### src/rtl/lcd_pkg.sv
// Shared definitions for the LCD read/write controllers.
//   - Control_in command codes for the writer (05/06) and reader (07/08/09)
//   - status codes reported on the status port
//   - reader FSM state encoding
package lcd_pkg;

   localparam logic [7:0] CTRL_IDLE      = 8'h00;
   localparam logic [7:0] CTRL_WR_CMD    = 8'h05;
   localparam logic [7:0] CTRL_WR_DATA   = 8'h06;
   localparam logic [7:0] CTRL_RD_STATUS = 8'h07;
   localparam logic [7:0] CTRL_RD_DATA   = 8'h08;
   localparam logic [7:0] CTRL_POLL_BUSY = 8'h09;

   localparam logic [7:0] ST_READY      = 8'h00;
   localparam logic [7:0] ST_DONE       = 8'h01;
   localparam logic [7:0] ST_WR_CMD     = 8'h04;
   localparam logic [7:0] ST_WR_DATA    = 8'h08;
   localparam logic [7:0] ST_RD_BUSY    = 8'h0A;
   localparam logic [7:0] ST_INVALID    = 8'hE0;
   localparam logic [7:0] ST_POLL_TMOUT = 8'hE1;

   typedef enum logic [2:0] {
      RD_IDLE,
      RD_SETUP,
      RD_EHIGH,
      RD_SAMPLE,
      RD_HOLD,
      RD_DONE,
      RD_WAIT_REL
   } rd_state_t;

   function automatic logic is_read_cmd(input logic [7:0] c);
      return (c == CTRL_RD_STATUS) || (c == CTRL_RD_DATA) || (c == CTRL_POLL_BUSY);
   endfunction

endpackage

### src/rtl/lcd_timer.sv
// 8-bit down-counter used to time LCD bus phases.
//   clk, reset   : clock, synchronous active-low reset
//   load         : load load_val (takes priority over counting)
//   en           : count down while nonzero
//   load_val     : value loaded; a phase lasts load_val+1 cycles
//   expired      : terminal count (counter at zero)
module lcd_timer (
   input  logic       clk,
   input  logic       reset,
   input  logic       load,
   input  logic       en,
   input  logic [7:0] load_val,
   output logic       expired
);

   logic [7:0] cnt_q;

   always_ff @(posedge clk) begin
      if (!reset)
         cnt_q <= '0;
      else if (load)
         cnt_q <= load_val;
      else if (en && (cnt_q != 8'd0))
         cnt_q <= cnt_q - 8'd1;
   end

   assign expired = (cnt_q == 8'd0);

endmodule

### src/rtl/lcd_reader.sv
// HD44780-style read controller: status read, data read and busy-poll.
//   clk, reset  : clock, synchronous active-low reset
//   Control_in  : command (00 idle, 07 status, 08 data, 09 poll busy)
//   Data_lcd    : LCD data bus, valid while E is high
//   RS, RW, E   : LCD control pins (RW=1 only during a read cycle)
//   Data_out    : last captured byte
//   busy_flag   : bit 7 of last status read
//   addr_cnt    : bits 6:0 of last status read
//   status      : 00 ready, 0A busy, 01 done, E0 invalid, E1 poll timeout
//   sel_out     : completed-command counter (wraps)
//
// state       | meaning
// ------------+-----------------------------------------------
// RD_IDLE     | waiting for a command
// RD_SETUP    | RS/RW settled, address setup before E rises
// RD_EHIGH    | E high, TPW cycles
// RD_SAMPLE   | last E-high cycle; bus captured and E drops
// RD_HOLD     | E low, TCYC cycles before next cycle/finish
// RD_DONE     | report completion, release bus
// RD_WAIT_REL | hold status until Control_in returns to 00
module lcd_reader
   import lcd_pkg::*;
#(
   parameter int TPW      = 8,
   parameter int TCYC     = 65,
   parameter int MAX_POLL = 255
) (
   input  logic       clk,
   input  logic       reset,
   input  logic [7:0] Control_in,
   input  logic [7:0] Data_lcd,
   output logic       RS,
   output logic       RW,
   output logic       E,
   output logic [7:0] Data_out,
   output logic       busy_flag,
   output logic [6:0] addr_cnt,
   output logic [7:0] status,
   output logic [2:0] sel_out
);

   // Timer phase lasts load_val+1 cycles, hence the -1.
   localparam logic [7:0] TPW_LOAD   = 8'(TPW - 1);
   localparam logic [7:0] TCYC_LOAD  = 8'(TCYC - 1);
   localparam logic [7:0] MAX_POLL_L = 8'(MAX_POLL);

   rd_state_t  state_q, state_d;
   logic [7:0] cmd_q;
   logic [7:0] poll_cnt_q;
   logic       tmr_load;
   logic [7:0] tmr_val;
   logic       tmr_en;
   logic       tmr_expired;

   lcd_timer u_timer (
      .clk      (clk),
      .reset    (reset),
      .load     (tmr_load),
      .en       (tmr_en),
      .load_val (tmr_val),
      .expired  (tmr_expired)
   );

   always_ff @(posedge clk) begin
      if (!reset)
         state_q <= RD_IDLE;
      else
         state_q <= state_d;
   end

   always_comb begin
      state_d  = state_q;
      tmr_load = 1'b0;
      tmr_val  = '0;
      case (state_q)
         RD_IDLE: begin
            if (is_read_cmd(Control_in))
               state_d = RD_SETUP;
         end
         RD_SETUP: begin
            state_d  = RD_EHIGH;
            tmr_load = 1'b1;
            tmr_val  = TPW_LOAD;
         end
         RD_EHIGH: begin
            if (tmr_expired)
               state_d = RD_SAMPLE;
         end
         RD_SAMPLE: begin
            state_d  = RD_HOLD;
            tmr_load = 1'b1;
            tmr_val  = TCYC_LOAD;
         end
         RD_HOLD: begin
            if (tmr_expired) begin
               // busy_flag already reflects the byte captured in SAMPLE
               if ((cmd_q != CTRL_POLL_BUSY) || !busy_flag)
                  state_d = RD_DONE;
               else if (poll_cnt_q < MAX_POLL_L)
                  state_d = RD_SETUP;
               else
                  state_d = RD_WAIT_REL;
            end
         end
         RD_DONE: state_d = RD_WAIT_REL;
         RD_WAIT_REL: begin
            if (Control_in == CTRL_IDLE)
               state_d = RD_IDLE;
         end
         default: state_d = RD_IDLE;
      endcase
   end

   always_comb begin
      tmr_en = (state_q == RD_EHIGH) || (state_q == RD_HOLD);
      RW     = (state_q == RD_SETUP) || (state_q == RD_EHIGH) ||
               (state_q == RD_SAMPLE) || (state_q == RD_HOLD);
      RS     = RW && (cmd_q == CTRL_RD_DATA);
      E      = (state_q == RD_EHIGH) || (state_q == RD_SAMPLE);
   end

   always_ff @(posedge clk) begin
      if (!reset) begin
         cmd_q      <= CTRL_IDLE;
         poll_cnt_q <= '0;
         Data_out   <= '0;
         busy_flag  <= 1'b0;
         addr_cnt   <= '0;
         status     <= ST_READY;
         sel_out    <= '0;
      end else begin
         case (state_q)
            RD_IDLE: begin
               if (is_read_cmd(Control_in)) begin
                  cmd_q      <= Control_in;
                  poll_cnt_q <= '0;
                  status     <= ST_RD_BUSY;
               end else if (Control_in == CTRL_IDLE) begin
                  status <= ST_READY;
               end else begin
                  status <= ST_INVALID;
               end
            end
            RD_SAMPLE: begin
               Data_out <= Data_lcd;
               if (cmd_q != CTRL_RD_DATA) begin
                  busy_flag <= Data_lcd[7];
                  addr_cnt  <= Data_lcd[6:0];
               end
            end
            RD_HOLD: begin
               if (state_d == RD_SETUP)
                  poll_cnt_q <= poll_cnt_q + 8'd1;
               else if (state_d == RD_WAIT_REL) begin
                  status     <= ST_POLL_TMOUT;
                  poll_cnt_q <= '0;
               end
            end
            RD_DONE: begin
               status     <= ST_DONE;
               sel_out    <= sel_out + 3'd1;
               poll_cnt_q <= '0;
            end
            default: ;
         endcase
      end
   end

endmodule

### config.mk
export PLATFORM = asap7
export DESIGN_NAME = lcd_reader
export DESIGN_NICKNAME = d
export VERILOG_FILES = /design/src/rtl/lcd_pkg.sv /design/src/rtl/lcd_timer.sv /design/src/rtl/lcd_reader.sv
export SDC_FILE = /design/constraint.sdc
export NUM_CORES = 1
export LEC_CHECK = 0
export ABC_AREA = 1
export BUFFER_PORTS_ARGS = -buffer_cell BUFx2_ASAP7_75t_R
export CAP_MARGIN = 20
export CORE_MARGIN = 3
export CORE_UTILIZATION = 45
export CORNER = WC
export DETAILED_ROUTE_END_ITERATION = 8
export PLACE_DENSITY = 0.67
export SETUP_SLACK_MARGIN = 40.0
export SLEW_MARGIN = 10
export SYNTH_ARGS = -nofsm -noshare
export SYNTH_HDL_FRONTEND = slang
export SYNTH_SLANG_ARGS = --single-unit
### constraint.sdc
# times in ps, capacitances in fF
create_clock -name clk -period 990 [get_ports clk]
set_input_delay 148.5 -clock clk [delete_from_list [all_inputs] [get_ports clk]]
set_output_delay 148.5 -clock clk [all_outputs]
set_load 2 [all_outputs]
After elaboration in Yosys (flattened, before gate mapping)

Cells that the tools add are included.

Reduce and logical (&&, ||, !) cells: 22
Eq/ne operators: 18
Bitwise gates (word level): 0
Add/subtract/negate cells: 3
Multiply operators: 0
Shift operators: 0
$lt $le $gt $ge: 1
Multiplexer cells: 20
Divide/modulo/power cells: 0

Operators by type and width:

| kind                  | count |
|---|---|
| $mux W8               | 9 |
| $pmux W8 S3           | 2 |
| $eq A8 B4 Y1 const B  | 3 |
| $pmux W3 S7           | 1 |
| $mux W3               | 6 |
| $logic_not A8 Y1      | 2 |
| $ne A8 B4 Y1 const B  | 2 |
| $pmux W7 S2           | 1 |
| $eq A3 B3 Y1 const B  | 4 |
| $add A8 B1 Y8 const B | 1 |
| $eq A8 B3 Y1 const B  | 1 |
| $logic_or A1 B1 Y1    | 8 |
| $lt A8 B8 Y1 const B  | 1 |
| $reduce_bool A8 Y1    | 1 |
| $sub A8 B1 Y8 const B | 1 |
| $eq A3 B1 Y1 const B  | 2 |
| $eq A3 B2 Y1 const B  | 2 |
| $reduce_and A3 Y1     | 2 |
| $ne A2 B2 Y1 const B  | 2 |
| $reduce_and A2 Y1     | 2 |
| $add A3 B1 Y3 const B | 1 |
| $logic_not A3 Y1      | 1 |
| $ne A3 B1 Y1 const B  | 1 |
| $reduce_bool A3 Y1    | 1 |
| other kinds (6)       | 7 |

Memory bits (writable): 0
Memory bits (read-only): 0
Register bits after elaboration: 54
Bits in latches: 0
Output and inout port bits: 30
Memories kept: 0
Bits of input ports: 18

Logic depth before layout (Yosys ltp)

Gate-level depths: netlist (run 1).

Word-level depth: 9
Gate-level depth with buffers: 10
Gate-level depth less buffers: 10

Cells and area by module

A second synthesis (run 1) with hierarchy kept.

Cell total of the unflattened synthesis: 382
Area, all modules: 44.571 um2

By module, submodules not included:

| module     | cells each | instances | area an instance (um2) | sequential area each (um2) |
|---|---|---|---|---|
| lcd_reader | 309        | 1         | 35.517                 | 11.956 |
| lcd_timer  | 73         | 1         | 9.054                  | 2.333 |

Least setup slack after synthesis (run 1)

OpenSTA, ideal clock, no wires.

Path type: flip-flop to output port
Start point: register cmd_q[3]
End point: output RS
Cell stages (with the launch flop): 7
Path buffers: 0
Setup slack: 567.2 ps
Data required time: 841.5 ps
Arrival: 274.3 ps
Cells stage by stage: DFFHQNx1 INVx1 NAND3x1 INVx1 AND3x1 INVx3 NOR2x1

Cells in the longest elaborated chain, start to end: 2

RTL lines:

| what                   | RTL line          | RTL |
|---|---|---|
| start, declared        | lcd_reader.sv:48  | `logic [7:0] cmd_q;` |
| start signal, assigned | lcd_reader.sv:135 | `cmd_q <= Control_in;` |
| $eq A8 B4 Y1           | lcd_reader.sv:118 | `RS = RW && (cmd_q == CTRL_RD_DATA);` |
| $logic_and A1 B1 Y1    | lcd_reader.sv:118 |  |
| end, declared          | lcd_reader.sv:32  | `output logic RS,` |

Every way passes these cells.

Worst setup path in the final report (run 1)

Start point: register state_q[1]
End point: output RS

Cells in the longest elaborated chain, start to end: 5

RTL lines:

| what                                                | RTL line          | RTL |
|---|---|---|
| start, declared                                     | lcd_reader.sv:47  | `rd_state_t state_q, state_d;` |
| start signal, assigned                              | lcd_reader.sv:68  | `state_q <= state_d;` |
| $eq A3 B1 Y1 / $eq A3 B2 Y1 (equally long branches) | lcd_reader.sv:116 | `RW = (state_q == RD_SETUP) \|\| (state_q == RD_EHIGH) \|\|` |
| $logic_or A1 B1 Y1 (2 in series)                    | lcd_reader.sv:116 |  |
| $logic_or A1 B1 Y1 *                                | lcd_reader.sv:117 | `(state_q == RD_SAMPLE) \|\| (state_q == RD_HOLD);` |
| $logic_and A1 B1 Y1 *                               | lcd_reader.sv:118 |  |

Every way passes the cells marked *; elsewhere a longest branch is shown, timed or not.

==> results of run 1 <==
[cells in the final DEF, fill, tap and decap left out, drive strengths merged]
cell | netlist | layout
NAND3 | 15 | 15
OR3 | 13 | 13
NOR3 | 3 | 3
OA211 | 17 | 17
AO21 | 15 | 15
AOI221 | 1 | 1
DFFHQN | 49 | 49
NOR2 | 30 | 30
XOR2 | 8 | 8
NAND2 | 41 | 41
OAI22 | 1 | 1
BUF | 31 | 54
AOI21 | 23 | 23
AND2 | 6 | 6
TIELO | 1 | 2
OAI21 | 16 | 16
INV | 62 | 62
OA21 | 5 | 5
AND3 | 14 | 14
AND4 | 1 | 1
[flip-flops by register name, summed over array words and instances, names as in the netlist]
signal	cells
u_timer.cnt_q	8
busy_flag	1
Data_out	8
cmd_q	8
status	3
addr_cnt	7
poll_cnt_q	8
state_q	3
sel_out	3
[worst reg2reg max path: stages, from the launching register on]
cell and delay, ps:
DFFHQNx1 139, INVx4 38, NOR2x2 35, INVx1 88
AOI21x1 69, INVx2 47, AO21x1 34, AND3x1 35
[metrics by stage]
step           utilization (%)  hold WS, ps  setup slack (ps)
2_1_floorplan                -         75.6               567
3_5_place_dp              49.3         79.3               497
4_1_cts                   50.7         77.8               384
3_3_place_gp              49.3         78.7               505
5_1_grt                   50.7         80.5               370
6_report                  50.7         76.7               386
[kinds of logic after synthesis]
kind of cell / synth area share, %
AO/OA/AOI/OAI: 20.3
XOR/XNOR: 2.99
buffers and inverters: 13.9
flip-flops: 33.3
other: 0.102
AND/OR/NAND/NOR: 29.5
[layout make-up]
| class | count | area share [%] |
|---|---|---|
| clock buffer | 8 | 2.60 |
| tie | 2 | 0.188 |
| sequential | 49 | 30.7 |
| timing repair buffer | 46 | 7.21 |
| multi-input combinational | 209 | 48.7 |
| tap | 70 | 4.39 |
| inverter | 62 | 6.23 |
[power groups by stage]
stage	Sequential (mW)	Combinational (mW)	Clock (mW)
after floorplan	0.0485	0.00499	0
after detailed placement	0.0486	0.00637	0
final	0.0466	0.00633	0.0335
after global routing	0.0467	0.00671	0.0353
after global placement	0.0486	0.00634	0
after CTS	0.0466	0.00639	0.0341
[metal layers]
layer	global-route usage (%)	vias up	share of wire, %
M4	1.09	37	7.0
M5	1.70	0	7.0
M1	-	1150	-
M6	0	0	0
M3	7.23	130	45
M7	0	-	0
M2	8.93	1427	41
[path summary, 6_finish.rpt]
| kind | from | to | slack (ps) | cells after the start |
|---|---|---|---|---|
| worst min-delay path | cmd_q[3]$_SDFFE_PN0P_ | cmd_q[3]$_SDFFE_PN0P_ | 77 | 1 |
| worst min register to register | cmd_q[3]$_SDFFE_PN0P_ | cmd_q[3]$_SDFFE_PN0P_ | 77 | 1 |
| worst max-delay path | state_q[1]$_SDFF_PN0_ | RS | 386 | 5 |
| worst max register to register | state_q[2]$_SDFF_PN0_ | u_timer.cnt_q[2]$_SDFFE_PN0P_ | 488 | 7 |
==> impl_metrics.toml, run 1 <==
[worst_hold_path]
min_path_type = "flop to flop"

[cells_and_area]
final-instance-count-excl-fill = 446
syn2layout_area_growth_pct = 8.31
antenna_cells = 0
multi_input_area_um2 = 22.7
final_cell_area_um2 = 46.5
drive_gt1_share_pct = 28.5
seqCellArea_um2 = 14.3
n_fill_cell = 496
finalNetCount = 393

[setup_path]
slowest_stage = "DFFHQNx1"
critPathMaxFanout = 13
critPathTopFamily = "simple AND/OR/NAND/NOR gates"
crit_type = "flop to output port"
cp-end-kind = "output port"
crit_path_start_kind = "flop"
cp_cell_sequence = "AND2x2 > NAND2x2 > AND3x4 > NOR2x1 > BUFx2"
crit_required_ps = 842
cp.buffers_inverters = 1
critPathMaxStageDelay_ps = 152
critical_path_arrival_ps = 455

[synthesis]
syn_area_um2 = 43.0
yosysMostFrequentCell = "INVx1"
yosysTopAreaCell = "DFFHQNx1"
synth_cell_types = 29
async_reset_ff_share_pct = 0
yosysTopAreaCellShare_pct = 33.3
synth_ff_type = "DFFHQNx1"
ys_ff_latch = 49
yosys-top-cells-area = "DFFHQNx1 33%, NAND2x1 7.5%, AOI21x1 6.2%, NAND3x1 5.6%, INVx1 5.5%"
syn_avg_cell_area_um2 = 0.122
ys_top_cells_by_count = "54 x INVx1, 49 x DFFHQNx1, 37 x NAND2x1, 26 x NOR2x1, 23 x AOI21x1"
yosysWarnings = 1
ys_seq_area_share_pct = 33.3
netlist_instances = 352

[sta]
rsz0062_at_grt = "false"
fmax_ghz = 1.66
maxSlewHeadroom_pct = 40.7
final-hold-violation-count = 0
fin_setup_tns_ps = 0
fin_crit_ps = 604
clock_skew_ps = 10.2
setup_violations = 0
period_share_pct = 61.0
slew_violations = 0
tightest_slew_ps = 190

[power_and_ir_drop]
clock_power_share_pct = 38.8
p_leak_nw = 621
p_sw_mw = 0.0187
intPower_mw = 0.0671
irDropWorstVdd_mv = 0.668
p_total_mw = 0.0865
p_comb_share_pct = 7.3
switching_share_pct = 21.6
p_per_area_nw_per_um2 = 1860
power_frac_seq_pct = 53.9

[clock_network]
h-tree-depth = 2
clock_latency_ps = 86
numCtsBuffers = 5
cts_sinks = 49
clockBufferDepth = 2
ctsRootBufferMaster = "BUFx2"
postCtsSetupRepairBufs = 0
cts_tree = "built"
holdBufCountCts = 0
cts_resized = 0
cts.clk_slew.worst_paths_ps = 75

[place]
post-place-cells = 438
dp_hpwl_um = 635
gp_congestion = 0.549
dpl-instance-area_um2 = 45.3
port_buffers = 45

[drt]
wl_m3_um = 354
first_pass_iters = 3
drt-m2-wl_um = 322
via_count = 2744
wl_per_cell_um = 1.76
wl_um = 787
first_iter_violations = 58
via_per_inst = 6.15
antenna_left = 0
wl_m4_um = 55
post-route-drc-count = 0

[global_route]
gr-total-overflow = 0
grt_pass1_wl_um = 1280
track_usage_pct = 3.89
grt_pass1_vias = 2578
grt_max_degree = 32

[die]
fp-row-count = 35
dieHeight_um = 15.8
core_area_um2 = 91.9
ios = 48
start_util_pct = 46.8
die-area_um2 = 249
die_w_um = 15.8

[outcome]
run_status = "complete, no violations"

[flow_run]
cap_violations = 0
Power figures use the tool's default switching activity.
==> inputs of run 2 (changes only) <==
==> constraint.sdc (replaced) <==
# times in ps, capacitances in fF
create_clock -name clk -period 580 [get_ports clk]
set_input_delay 87 -clock clk [delete_from_list [all_inputs] [get_ports clk]]
set_output_delay 87 -clock clk [all_outputs]
set_load 2 [all_outputs]
==> impl_metrics.toml, run 2 (synthesized netlist as in run 1, its figures left out) <==
[outcome]
run_status = "complete, no violations"

[sta]
fmax_ghz = 1.97
final-hold-violation-count = 0
setup_ws_ps = 71.7
clock_skew_ps = 10.8
tightest_slew_ps = 191
fin_crit_ps = 508
rsz0062_at_grt = "false"
slew_violations = 0
period_share_pct = 87.6
maxSlewHeadroom_pct = 40.4
setup_violations = 0
fin_setup_tns_ps = 0

[drt]
first_iter_violations = 67
first_pass_iters = 2
wl_um = 800
wl_m3_um = 369
via_count = 2821
drt-m2-wl_um = 324
via_per_inst = 6.23
antenna_left = 0
wl_per_cell_um = 1.77
wl_m4_um = 50
post-route-drc-count = 0

[place]
port_buffers = 45
dp_slack_ps = 114
dp_hpwl_um = 635
gp_congestion = 0.546

[global_route]
gr-total-overflow = 0
grt_pass1_vias = 2648
track_usage_pct = 3.86
grt_pass1_wl_um = 1260
grt_max_degree = 31

[power_and_ir_drop]
p_leak_nw = 622
irDropWorstVdd_mv = 0.939
clock_power_share_pct = 32.0
p_per_area_nw_per_um2 = 2840
power_frac_seq_pct = 59.9
intPower_mw = 0.100
switching_share_pct = 23.7
p_sw_mw = 0.0314
p_comb_share_pct = 8.1

[setup_path]
critical_path_arrival_ps = 421
crit_required_ps = 493
crit_path_start_kind = "flop"
critPathMaxFanout = 7
slowest_stage = "DFFHQNx2"
cp-end-kind = "output port"
cp_cell_sequence = "INVx4 > NOR2x2 > NAND2x1 > AND3x4 > NOR2x1 > BUFx2"
critPathMaxStageDelay_ps = 130
crit_type = "flop to output port"

[clock_network]
cts_sinks = 49
holdBufCountCts = 0
clock_latency_ps = 87
cts_tree = "built"
ctsRootBufferMaster = "BUFx2"
numCtsBuffers = 5
cts.clk_slew.worst_paths_ps = 71
clockBufferDepth = 2
h-tree-depth = 2

[die]
dieHeight_um = 15.8
die-area_um2 = 249
start_util_pct = 46.8
core_area_um2 = 91.9
ios = 48
fp-row-count = 35
die_w_um = 15.8

[cells_and_area]
syn2layout_area_growth_pct = 8.62
layout_commonest_cell = "BUFx2"
antenna_cells = 0
drive_gt1_share_pct = 30.3
finalNetCount = 400
mostFrequentLayoutCells = "58 x BUFx2, 54 x INVx1, 48 x DFFHQNx1"
n_fill_cell = 508

[worst_hold_path]
min_path_type = "input pin to flop"

[flow_run]
cap_violations = 0
==> run 2: cell count changes in the layout (fill, tap and decap cells not counted), sizes merged <==
cell | previous run | this run
BUF | 54 | 61
==> run 2: stage by stage <==
step | cell area, um^2 | util [%] | hold WS (ps) | instances | total power, mW
floorplan | 43.0 | - | 75.6 | 353 | 0.0908
global placement | 45.5 | 49.6 | 79.0 | 441 | 0.0935
detailed placement | 45.5 | 49.6 | 81.1 | 441 | 0.0935
CTS | 46.3 | 50.5 | 25.4 | 449 | 0.133
global route | 46.7 | 50.8 | 23.8 | 453 | 0.136
finish | 46.7 | 50.8 | 27.3 | 453 | 0.132
==> run 2: final timing paths <==
| path | startpoint | end | slack, ps | cells past startpoint |
|---|---|---|---|---|
| min | Control_in[3] | cmd_q[3]$_SDFFE_PN0P_ | 27 | 3 |
| min reg2reg | cmd_q[3]$_SDFFE_PN0P_ | cmd_q[3]$_SDFFE_PN0P_ | 78 | 1 |
| max reg2reg | poll_cnt_q[0]$_SDFFE_PN0P_ | poll_cnt_q[5]$_SDFFE_PN0P_ | 101 | 8 |
| max | state_q[2]$_SDFF_PN0_ | RS | 72 | 6 |
==> run 2: what timing repair did <==
action                     4_1_cts  5_1_grt
setup buffers                    0        4
setup endpoints to repair        0        2
gates resized for setup          0        2
==> run 2: final cells by class <==
| cell class | instances | area [um^2] | share of cell area (%) |
|---|---|---|---|
| inverters | 62 | 2.90 | 6.22 |
| multi-input cells | 209 | 22.7 | 48.6 |
| flip-flops and latches | 49 | 14.3 | 30.6 |
| well taps | 70 | 2.04 | 4.37 |
| tie cells | 2 | 0.0875 | 0.187 |
| repair buffers | 53 | 3.86 | 8.28 |
| clock buffers | 8 | 0.802 | 1.72 |
==> run 2: metal layers <==
layer | vias up | share of wire (%) | global-route usage, %
M1 | 1164 | - | -
M2 | 1500 | 41 | 8.54
M3 | 122 | 46 | 7.44
M4 | 35 | 6.3 | 0.978
M5 | 0 | 7.0 | 1.78
M6 | 0 | 0 | 0
M7 | - | 0 | 0
==> run 2: critical path, delay by kind of cell (launching register included) <==
kind / cells / cell delay (ps)
AND/OR/NAND/NOR: 4 / 136
flip-flops: 1 / 130
buffers and inverters: 2 / 66
==> run 2: power by group through the flow <==
stage	clock network, mW	logic (mW)	registers, mW
after detailed placement	0	0.0108	0.0827
after CTS	0.0432	0.0108	0.0794
after global routing	0.0455	0.0114	0.0795
final	0.0423	0.0107	0.0794
after floorplan	0	0.00817	0.0826
after global placement	0	0.0108	0.0827
==> inputs of run 3 (changes only) <==
--- a/config.mk
+++ b/config.mk
@@ -11,9 +11,10 @@
 export CORE_MARGIN = 3
 export CORE_UTILIZATION = 45
 export CORNER = WC
+export CTS_BUF_LIST = BUFx4_ASAP7_75t_R BUFx8_ASAP7_75t_R
 export DETAILED_ROUTE_END_ITERATION = 8
 export PLACE_DENSITY = 0.67
-export SETUP_SLACK_MARGIN = 40.0
+export REMOVE_ABC_BUFFERS = 1
 export SLEW_MARGIN = 10
 export SYNTH_ARGS = -nofsm -noshare
 export SYNTH_HDL_FRONTEND = slang
==> impl_metrics.toml, run 3 (synthesized netlist as in run 1, its figures left out) <==
[global_route]
grt_pass1_wl_um = 1300
m2_usage_pct = 9.68
grt_max_degree = 31
grt_pass1_vias = 2590
gr-total-overflow = 0
busiest_layer = "M2"
track_usage_pct = 3.98
use_m4_pct = 1.80
grtUsagem3_pct = 7.12

[flow_run]
cap_violations = 0

[setup_path]
rr_worst_depth = 7
cp_cell_sequence = "INVx4 > NOR2x2 > NAND2x1 > AND3x4 > NOR2x1 > BUFx2"
worstReg2RegEnd = "poll_cnt_q[6]$_SDFFE_PN0P_"
critPathTopFamily = "simple AND/OR/NAND/NOR gates"
cp.buffers_inverters = 2
crit_path_start_kind = "flop"
cp-end-kind = "output port"
path_depth = 6
reg2reg_slack_ps = 115
critPathMaxStageDelay_ps = 133
critPathMaxFanout = 7
slowest_stage = "DFFHQNx1"
crit_type = "flop to output port"
crit_required_ps = 493
critical_path_arrival_ps = 428
worstReg2RegStart = "state_q[2]$_SDFF_PN0_"

[die]
die-area_um2 = 249
ios = 48
start_util_pct = 46.8
core_area_um2 = 91.9
fp-row-count = 35
dieHeight_um = 15.8
die_w_um = 15.8

[drt]
antenna_left = 0
via_count = 2803
wl_per_cell_um = 1.83
wl_um = 821
first_pass_iters = 4
post-route-drc-count = 0
first_iter_violations = 51
via_per_inst = 6.24

[sta]
rsz0062_at_grt = "false"
setup_violations = 0
fin_crit_ps = 515
fin_setup_tns_ps = 0
maxSlewHeadroom_pct = 41.6
hold_slack_ps = 39.7
clock_skew_ps = 6.74
tightest_slew_ps = 187
period_share_pct = 88.7
slew_violations = 0
fmax_ghz = 1.94
final-hold-violation-count = 0

[worst_hold_path]
min_to = "cmd_q[3]$_SDFFE_PN0P_"
worstHoldPathCells = 3
worstHoldStart = "Control_in[3]"
min_path_type = "input pin to flop"

[place]
port_buffers = 45
gp_congestion = 0.540
dp_hpwl_um = 658

[cells_and_area]
drive_gt1_share_pct = 29.0
mostFrequentLayoutCells = "54 x INVx1, 49 x DFFHQNx1, 49 x BUFx2"
layout_commonest_cell = "INVx1"
syn2layout_area_growth_pct = 7.97
antenna_cells = 0
finalNetCount = 396

[outcome]
run_status = "complete, no violations"

[clock_network]
cts_resized = 0
numCtsBuffers = 5
ctsRootBufferMaster = "BUFx4"
holdBufCountCts = 0
cts.clk_slew.worst_paths_ps = 41
h-tree-depth = 2
cts_tree = "built"
cts_sinks = 49
clockBufferDepth = 2
postCtsSetupRepairBufs = 0
clock_latency_ps = 85

[power_and_ir_drop]
irDropWorstVdd_mv = 1.30
p_per_area_nw_per_um2 = 2880
p_leak_nw = 616
==> run 3: cell types whose count changed in the layout (fill, tap and decap cells not counted), sizes merged <==
cell	change
INV	+2
BUF	-6
==> run 3: worst reg2reg max path, delay by kind of cell (launching register included) <==
family	cells	stage delay (ps)
and+or+nand+nor	4	161
DFF	1	133
AOI/OAI and AO/OA	2	117
buffers and inverters	1	38
==> run 3: worst max-delay path by stage <==
stage / startpoint / end / slack (ps)
global placement: state_q[2]$_SDFF_PN0_ / poll_cnt_q[3]$_SDFFE_PN0P_ / 115
floorplan: state_q[2]$_SDFF_PN0_ / u_timer.cnt_q[2]$_SDFFE_PN0P_ / 134
finish: state_q[2]$_SDFF_PN0_ / RS / 65
detailed placement: state_q[2]$_SDFF_PN0_ / poll_cnt_q[5]$_SDFFE_PN0P_ / 114
CTS: state_q[2]$_SDFF_PN0_ / RS / 62
global route: cmd_q[3]$_SDFFE_PN0P_ / RS / 47
==> run 3: area by class of cell <==
type,count,area [um^2]
clock buffer,6,0.685
clock inverter,2,0.160
fill,493,45.5
inverter,62,2.90
multi-input combinational,209,22.7
sequential,49,14.3
tap,70,2.04
tie,2,0.0875
timing repair buffer,49,3.57
==> run 3: layer usage <==
metal,part of all wire (%),wire (um)
M2,44,358
M3,43,354
M4,11,90
M5,2.1,17
M6,0,0
M7,0,0
==> run 3: where the power goes <==
part           internal [mW]  leakage [nW]  switching (mW)  total [mW]
Sequential            0.0788           123        0.000354      0.0792
Clock                 0.0181          14.0          0.0254      0.0435
Combinational        0.00396           478         0.00636      0.0108
==> run 3: metrics by stage <==
stage          area, um^2  power [mW]  std cells  setup WS, ps  util (%)
6_report             46.4       0.133        449          65.3      50.5
5_1_grt              46.4       0.137        449          46.5      50.5
4_1_cts              46.4       0.135        449          61.7      50.5
3_5_place_dp         45.5      0.0936        441           114      49.6
3_3_place_gp         45.5      0.0936        441           115      49.6
2_1_floorplan        39.9      0.0892        322           134         -
